`src/rtl/prog_clock_divider.sv`:
```
// prog_clock_divider: per-channel programmable divider emitting tick strobes and 50% clk_out, with staged divisor loads
module prog_clock_divider #(
    parameter int CHANNELS = 4,
    parameter int WIDTH = 16,
    parameter int DEFAULT_DIV = 2,
    localparam int CW = (CHANNELS > 1) ? $clog2(CHANNELS) : 1
) (
    input  logic                clk,
    input  logic                rst_n,
    input  logic                en,
    input  logic                ld_valid,
    input  logic [CW-1:0]       ld_ch,
    input  logic [WIDTH-1:0]    ld_div,
    output logic                ld_ready,
    output logic [CHANNELS-1:0] tick,
    output logic [CHANNELS-1:0] clk_out
);
    logic [CHANNELS-1:0] pend_flag;
    always_comb begin
        ld_ready = 1'b0;
        for (int i = 0; i < CHANNELS; i++)
            if (ld_ch == CW'(i)) ld_ready = ~pend_flag[i];
    end
    for (genvar c = 0; c < CHANNELS; c++) begin : g_ch
        logic [WIDTH-1:0] act_div, pend_div, count;
        logic tk, co, pf, ld_hit, term;
        assign ld_hit = ld_valid & ld_ready & (ld_ch == CW'(c));
        assign term = count == act_div - WIDTH'(1);
        assign tick[c] = tk;
        assign clk_out[c] = co;
        assign pend_flag[c] = pf;
        always_ff @(posedge clk or negedge rst_n) begin
            if (!rst_n) begin
                act_div <= WIDTH'(DEFAULT_DIV);
                pend_div <= '0;
                count <= '0;
                pf <= 1'b0;
                tk <= 1'b0;
                co <= 1'b0;
            end else begin
                // a disabled channel picks up a staged divisor regardless of en
                if (act_div == '0) begin
                    count <= '0;
                    tk <= 1'b0;
                    co <= 1'b0;
                    if (pf) begin
                        act_div <= pend_div;
                        pf <= 1'b0;
                    end
                end else if (en) begin
                    if (term) begin
                        count <= '0;
                        tk <= 1'b1;
                        co <= ~co;
                        if (pf) begin
                            act_div <= pend_div;
                            pf <= 1'b0;
                        end
                    end else begin
                        count <= count + WIDTH'(1);
                        tk <= 1'b0;
                    end
                end else begin
                    tk <= 1'b0;
                end
                // only accepted while nothing is pending, so never races the apply above
                if (ld_hit) begin
                    pend_div <= ld_div;
                    pf <= 1'b1;
                end
            end
        end
    end
endmodule

```
`config.mk`:
```
export PLATFORM = ihp-sg13g2
export DESIGN_NAME = prog_clock_divider
export DESIGN_NICKNAME = d
export VERILOG_FILES = /design/src/rtl/prog_clock_divider.sv
export SDC_FILE = /design/constraint.sdc
export NUM_CORES = 1
export LEC_CHECK = 0
export ABC_AREA = 1
export BUFFER_PORTS_ARGS = -buffer_cell sg13g2_buf_2
export CAP_MARGIN = 5
export CORE_MARGIN = 30
export CORE_UTILIZATION = 62
export CTS_CLUSTER_DIAMETER = 50
export DETAILED_ROUTE_END_ITERATION = 8
export GPL_ROUTABILITY_DRIVEN = 0
export PLACE_DENSITY = 0.83
export SYNTH_ARGS = -nofsm -noshare
export SYNTH_HDL_FRONTEND = slang
export SYNTH_SLANG_ARGS = --single-unit
```
`constraint.sdc`:
```
create_clock -name clk -period 2.9 [get_ports clk]
set_input_delay 0.145 -clock clk [delete_from_list [all_inputs] [get_ports clk]]
set_output_delay 0.145 -clock clk [all_outputs]
set_load 0.03 [all_outputs]
```
* Word-level counts from Yosys, hierarchy flattened
Index checks and enable logic that the tools add are counted.
Storage, ports and cells: register bits after elaboration 204, input bits 22, word-level logic and storage cells 153
Operators by class: add/sub/neg operators 8, equality and inequality tests 7, multiplexer cells 72, bitwise logic cells 13, reductions and logical operators 29
Operators by type and width (number):
- $mux W16 | 28
- $add A16 B1 Y16 const B | 4
- $eq A16 B16 Y1 | 4
- $logic_not A16 Y1 | 4
- $sub A16 B1 Y16 const B | 4
- $mux W1 | 44
- $reduce_bool A3 Y1 | 8
- $reduce_and A2 Y1 | 8
- $reduce_bool A2 Y1 | 8
- $not A1 Y1 | 8
- $and A1 B1 Y1 | 5
- $eq A2 B2 Y1 const B | 2
- $eq A2 B1 Y1 const B | 1
- $logic_not A2 Y1 | 1

* Logic depth before layout (Yosys ltp)
Gate-level depths: netlist of run 1.
depth in word-level cells 9, gate-level depth with buffers 25

* Worst setup path after synthesis of run 1
No wires, ideal clock.
path kind register to register, start reg g_ch[1].act_div[1], end reg g_ch[1].act_div[9], library setup time 0.118 ns, arrival time 1.980 ns, data required time 2.782 ns, slack 0.802 ns, cell stages (with the launch flop) 22, period minus slack after synthesis 2.098 ns, cells stage by stage dfrbpq_1 inv_2 nor3_2 nand3_1 nor2_2 nand4_1 nor3_2 nand2_2 nor2_2 inv_2 nor2_2 nand3_1 nand2_1 nand2_1 nand2_1 nand3_1 nand2_2 buf_8 nand2_2 buf_8 nand2_2 nand2_2
On the way: word-level cells in the longest chain between the ends 4, elaborated cells between the ends (all ways) 7, those cells by class 1 x add/sub; 1 x eq/ne; 1 x mux; 4 x reduce/logical
Ends and longest elaborated chain:
- start: declaration | RTL line 25 | logic [WIDTH-1:0] act_div, pend_div, count;
- start signal: assignment | RTL line 34 | act_div <= WIDTH'(DEFAULT_DIV);
- start signal: assignment | RTL line 47 | act_div <= pend_div;
- start signal: assignment | RTL line 56 | act_div <= pend_div;
- $sub A16 B1 Y16 | RTL line 28 | assign term = count == act_div - WIDTH'(1);
- $eq A16 B16 Y1 | RTL line 28
- $reduce_bool A2 Y1 (no line)
- $reduce_and A2 Y1 (no line)
Parallel ways exist; a longest one is shown, timed or not. A chain may end at the register's enable or synchronous reset.

* Worst setup path after layout of run 1
start reg g_ch[2].act_div[1], end reg g_ch[2].act_div[0]
On the way: word-level cells in the longest chain between the ends 4, elaborated cells between the ends (all ways) 7, those cells by class 1 x add/sub; 1 x eq/ne; 1 x mux; 4 x reduce/logical
Ends and longest elaborated chain (RTL line):
- start: declaration | 25
- start signal: assignment | 34
- start signal: assignment | 47
- start signal: assignment | 56
- $sub A16 B1 Y16 | 28
- $eq A16 B16 Y1 | 28
- $reduce_bool A2 Y1 (no line)
- $reduce_and A2 Y1 (no line)
Parallel ways exist; a longest one is shown, timed or not.

==> metrics.cfg, run 1 <==
[cells_and_area]
final_cell_mix=nand2_1 (285), dfrbpq_1 (204), inv_1 (123)
nNetsFinal=1399
fillers=1390
drive_gt1_share_pct=11.7
areaGrowthSynthToFinish_pct=11.9
antenna_cells=0
mostFrequentLayoutCell=nand2_1
finalCoreUtilization_pct=70.5

[logic_synthesis]
yosysTopAreaCell=dfrbpq_1
post_synth_inst_count=1274
mappedNetlistArea_sq_um=19300
synth_seq_cells=204
yosys.area.top_type_share_pct=51.9
synthFlopType=dfrbpq_1
synthTopCellsByArea=dfrbpq_1 (52%), nand2_1 (11%), xnor2_1 (5.6%), nand3_1 (4.9%), nor2_1 (4.5%)
ys_seq_area_share_pct=51.9
syn_avg_cell_area_sq_um=15.1
syn_nets=1296
yosys_warnings=1
synth_cell_types=29

[critical_path]
crit_path_start_kind=flop
crit_path_max_fanout=8
required_ns=3.07
critPathKind=flop to flop
critical_path_arrival_ns=2.78
end_kind=flop

[routing]
finalWirelength_mm=31.3
vias=8306
wl_per_cell_um=22.5
drc_errors=0
dr.pass1.iters=5
final_antenna_net_count=0
via_per_inst=5.98
initialDrtViolationCount=494

[pwr]
p_int_uw=8390
ir_drop_v=0.00573
netSwitchingPower_uw=2780
pwr-share-clk_pct=26.5
p_leak_uw=0.706
sw_frac_of_total_pct=24.9
power_density_nw_per_um2=518
seqPwrFrac_pct=52.5
combPwrFrac_pct=21.0

[global_route]
grt_pass1_wl_mm=50.3
grt-ovfl-total=0
grt_max_degree=9
antenna_found_initial=0
grt_pass1_vias=7925
grt.total_usage_pct=7.51

[floorplan]
die_w_um=236
row_count=46
initial_core_util_pct=63.0
fp.dieH_um=236
n_tap_cell=0
coreArea_sq_um=30500
dieArea_sq_um=55800
ioPinCount=31

[timing]
relSlewSlack_pct=85.1
fin_crit_sh_pct=90.2
drv_fanout=0
rsz0062_at_grt=no
finalMaxSlewViolations=0
final.min_clock_period_ns=2.62
whs_ns=0.0971
setup_viol=0
fmax_mhz=382
finalHoldViolCount=0
finClkSkew_ns=0.00580
tns_ns=0
worstMarginPinSlew_ns=0.375

[run_status]
status=finished clean

[clocking]
cts_tree=done
cts_num_sinks=204
root_buffer=buf_8
clkSlewWorstSetupHoldPaths_ns=0.02
clk_path_buf_depth=3
worstSkewPairLatency_ns=0.29
cts_buffers=39
h-tree-depth=3
cts_resized=0

[placement]
port_buffers=30
dp_hpwl_mm=23.3

[job]
maxCapViolCount=0

[hold_path]
min_path_type=input pin to async pin

-- final cells by class --
class,count,area [sq um],area share [%]
Clock buffer,47,1870,8.68
Timing Repair Buffer,124,960,4.45
Clock inverter,5,36.3,0.168
Inverter,126,695,3.22
Multi-Input combinational cell,882,7990,37.1
Sequential cell,204,9990,46.4
-- path summary, 6_finish.rpt --
| kind | start | endpoint | slack, ns | cells past startpoint |
|---|---|---|---|---|
| max | g_ch[2].act_div[1] | g_ch[2].act_div[0] | 0.28 | 20 |
| min | rst_n | g_ch[1].act_div[13] | 0.1 | 1 |
| max reg2reg | g_ch[2].act_div[1] | g_ch[2].act_div[0] | 0.28 | 20 |
| min reg2reg | g_ch[0].co | g_ch[0].co | 0.29 | 1 |
| max in group asynchronous | rst_n | g_ch[0].act_div[0] | 1.83 | 5 |
| min in group clk | ld_valid | g_ch[2].pend_div[0] | 0.14 | 3 |
-- cell families after synthesis --
group / count (synthesis) / synth area share, %
simple gates: 697 / 30.3
flops: 204 / 51.9
compound gates: 98 / 4.64
xor+xnor: 87 / 6.56
buf+inv: 188 / 6.59
-- per-stage QoR --
step	instance area [sq um]	cells	power [uW]	setup WS, ns
6_report	21500	1388	11200	0.285
5_1_grt	21500	1388	11700	0.00608
4_1_cts	21500	1381	11200	0.218
3_5_place_dp	19600	1329	8190	0.234
3_3_place_gp	19600	1329	8050	0.384
2_1_floorplan	19300	1274	7640	0.802
-- synthesized netlist by cell type (3+ instances only) --
| cell type | count |
|---|---|
| nand2b_1 | 7 |
| nand3_1 | 103 |
| nor2_1 | 119 |
| xnor2_1 | 74 |
| inv_2 | 5 |
| o21ai_1 | 82 |
| nor2b_1 | 18 |
| nor3_1 | 54 |
| nand4_1 | 25 |
| buf_8 | 5 |
| nor3_2 | 5 |
| inv_1 | 121 |
| buf_2 | 15 |
| nand2_2 | 52 |
| xor2_1 | 13 |
| buf_1 | 40 |
| nand2_1 | 285 |
| a21oi_1 | 14 |
| nor2_2 | 13 |
| and2_1 | 3 |
| dfrbpq_1 | 204 |
| and3_1 | 4 |
-- power by group through the flow --
stage	clock network (uW)	registers [uW]	logic [uW]
floorplan	0	5680	1950
global placement	0	5860	2190
detailed placement	0	5880	2300
CTS	2980	5870	2330
global route	3080	5960	2660
finish	2960	5870	2350
-- sequential cells by signal, indices dropped and copies added (netlist names) --
| name | count |
|---|---|
| g_ch.count | 64 |
| g_ch.pf | 4 |
| g_ch.tk | 4 |
| g_ch.pend_div | 64 |
| g_ch.act_div | 64 |
| g_ch.co | 4 |
-- routing by layer --
metal / vias to the layer above / global-route usage [%] / wire length (um)
Metal4: 0 / 0.173 / 1510
Metal1: 4433 / - / -
Metal5: - / 0 / 0
Metal2: 3642 / 20.5 / 17500
Metal3: 231 / 10.5 / 12200
-- repair_timing --
action | CTS | global route
hold buffers | 0 | 0
hold endpoints to repair | 0 | 0
setup buffers | 0 | 7
setup endpoints to repair | 0 | 29
-- worst max-delay path, cell delays in order (launching register included) --
cell,delay (ns)
dfrbpq_1,0.21
inv_2,0.05
nor3_2,0.12
nand3_1,0.18
nor2_2,0.14
nand4_1,0.28
nor3_2,0.16
nand2_2,0.07
nor2_1,0.08
inv_2,0.05
nor2_2,0.09
nand3_1,0.15
nand2_1,0.07
nand2_1,0.05
nand2_1,0.04
nand3_1,0.14
nand2_2,0.11
buf_2,0.15
buf_1,0.16
nand3_1,0.13
nand2_1,0.06
(Power assumes the default switching activity.)
==> inputs of run 2 (changes only) <==
--- a/config.mk
+++ b/config.mk
@@ -8,12 +8,12 @@
 export ABC_AREA = 1
 export BUFFER_PORTS_ARGS = -buffer_cell sg13g2_buf_2
 export CAP_MARGIN = 5
-export CORE_MARGIN = 30
-export CORE_UTILIZATION = 62
+export CORE_MARGIN = 20
+export CORE_UTILIZATION = 47
 export CTS_CLUSTER_DIAMETER = 50
 export DETAILED_ROUTE_END_ITERATION = 8
 export GPL_ROUTABILITY_DRIVEN = 0
-export PLACE_DENSITY = 0.83
+export PLACE_DENSITY = 0.65
 export SYNTH_ARGS = -nofsm -noshare
 export SYNTH_HDL_FRONTEND = slang
 export SYNTH_SLANG_ARGS = --single-unit
==> metrics.cfg, run 2 (synthesis gave the netlist of run 1 again) <==
[placement]
place_area_sq_um=19700
port_buffers=30
place_inst=1340
dp_hpwl_mm=22.4

[critical_path]
crit_path_max_fanout=6
r2r_start=g_ch[3].act_div[1]
critical_path_arrival_ns=2.76
crit_start=g_ch[3].act_div[1]
required_ns=3.07
end_kind=flop
critPathKind=flop to flop
crit_path_start_kind=flop

[timing]
finalMaxSlewViolations=0
fin_crit_sh_pct=89.1
fmax_mhz=387
drv_fanout=0
rsz0062_at_grt=no
finalHoldViolCount=0
finClkSkew_ns=0.00816
setup_viol=0
worstMarginPinSlew_ns=0.360
relSlewSlack_pct=85.6
tns_ns=0
final.min_clock_period_ns=2.59

[routing]
wl_metal3_mm=12.9
drc_errors=0
via_per_inst=5.68
wl_per_cell_um=21.5
wl_metal2_mm=16.6
finalWirelength_mm=30.0
dr.pass1.iters=4
final_antenna_net_count=0
vias=7947
wl_metal4_um=497
initialDrtViolationCount=303

[floorplan]
row_count=52
fp.dieH_um=242
dieArea_sq_um=58800
coreArea_sq_um=39700
die_w_um=242
ioPinCount=31
n_tap_cell=0
initial_core_util_pct=48.5

[cells_and_area]
instances_no_fill=1398
final_cell_mix=nand2_1 (285), dfrbpq_1 (204), inv_1 (124)
nNetsFinal=1407
antenna_cells=0
design_area_sq_um=21700
mostFrequentLayoutCell=nand2_1
areaGrowthSynthToFinish_pct=12.7
reg.largest.list=g_ch.act_div: 64 flops, g_ch.count: 64 flops, g_ch.pend_div: 64 flops
drive_gt1_share_pct=11.8
finalCoreUtilization_pct=54.6

[clocking]
cts_tree=done
clkSlewWorstSetupHoldPaths_ns=0.02
h-tree-depth=3
cts_buffers=41
clk_path_buf_depth=3
root_buffer=buf_8
cts_num_sinks=204
worstSkewPairLatency_ns=0.29

[global_route]
grt-ovfl-total=0
grt_pass1_vias=8000
grt.total_usage_pct=6.90
antenna_found_initial=0
grt_pass1_wl_mm=48.9
grt_max_degree=9

[hold_path]
min_path_type=input pin to async pin

[pwr]
p_leak_uw=1.25
power_density_nw_per_um2=518
finalPower_uw=11200
ir_drop_v=0.0103

[job]
maxCapViolCount=0

[run_status]
status=finished clean

-- run 2: cell count changes in the layout (fill, tap and decap cells not counted) --
cell	change
buf_1	+6
buf_16	+2
buf_2	-1
buf_4	+1
inv_1	+1
inv_4	+1
-- run 2: critical path, cell delays in order (launching register included) --
cell      delay, ns
dfrbpq_1       0.22
inv_2          0.05
nor2_2         0.08
nand4_1        0.19
nor2_2         0.15
nand3_1        0.18
nor2_2         0.11
nand2_2        0.08
nor2_2         0.06
nand2b_2       0.07
nor2_2         0.08
nand4_1        0.19
nand2_1        0.09
nor2_1         0.05
nor2_2         0.06
nand3_1        0.11
nand2_1        0.16
buf_1          0.15
buf_1          0.16
nand3_1        0.15
nand2_2        0.06
-- run 2: path summary, 6_finish.rpt --
path | to | slack (ns) | depth (start not counted)
max in group asynchronous | g_ch[0].pend_div[9] | 1.90 | 5
worst min-delay path | g_ch[1].act_div[8] | 0.10 | 1
worst max register to register | g_ch[3].act_div[14] | 0.31 | 20
min in group clk | g_ch[2].pend_div[0] | 0.13 | 3
worst max-delay path | g_ch[3].act_div[14] | 0.31 | 20
worst min register to register | g_ch[0].co | 0.28 | 1
-- run 2: layout make-up --
cell class	count	area [sq um]
fillers	2180	18000
flip-flops and latches	204	9990
multi-input cells	882	7990
clock buffers	49	1960
repair buffers	130	1010
inverters	126	695
clock inverters	7	52.6
-- run 2: power by group --
part | internal (uW) | switching [uW]
sequential | 5310 | 543
clock | 2160 | 935
combinational | 1030 | 1260
-- run 2: timing repair --
item,4_1_cts,5_1_grt
resized for setup,0,0
setup buffers,0,2
endpoints found under the setup margin,0,13
hold buffers,0,0
-- run 2: per-layer routing --
metal   GRT usage [%]  part of all wire [%]  vias up
Metal4              0                   1.7        0
Metal5              0                     0        -
Metal2           17.3                    55     3431
Metal3           10.9                    43       79
Metal1              -                     -     4437
-- run 2: metrics by stage --
stage	hold slack [ns]	setup WS [ns]
floorplan	0.242	0.802
global placement	0.274	0.396
detailed placement	0.279	0.270
CTS	0.0986	0.245
global route	0.0899	0.00766
finish	0.102	0.315
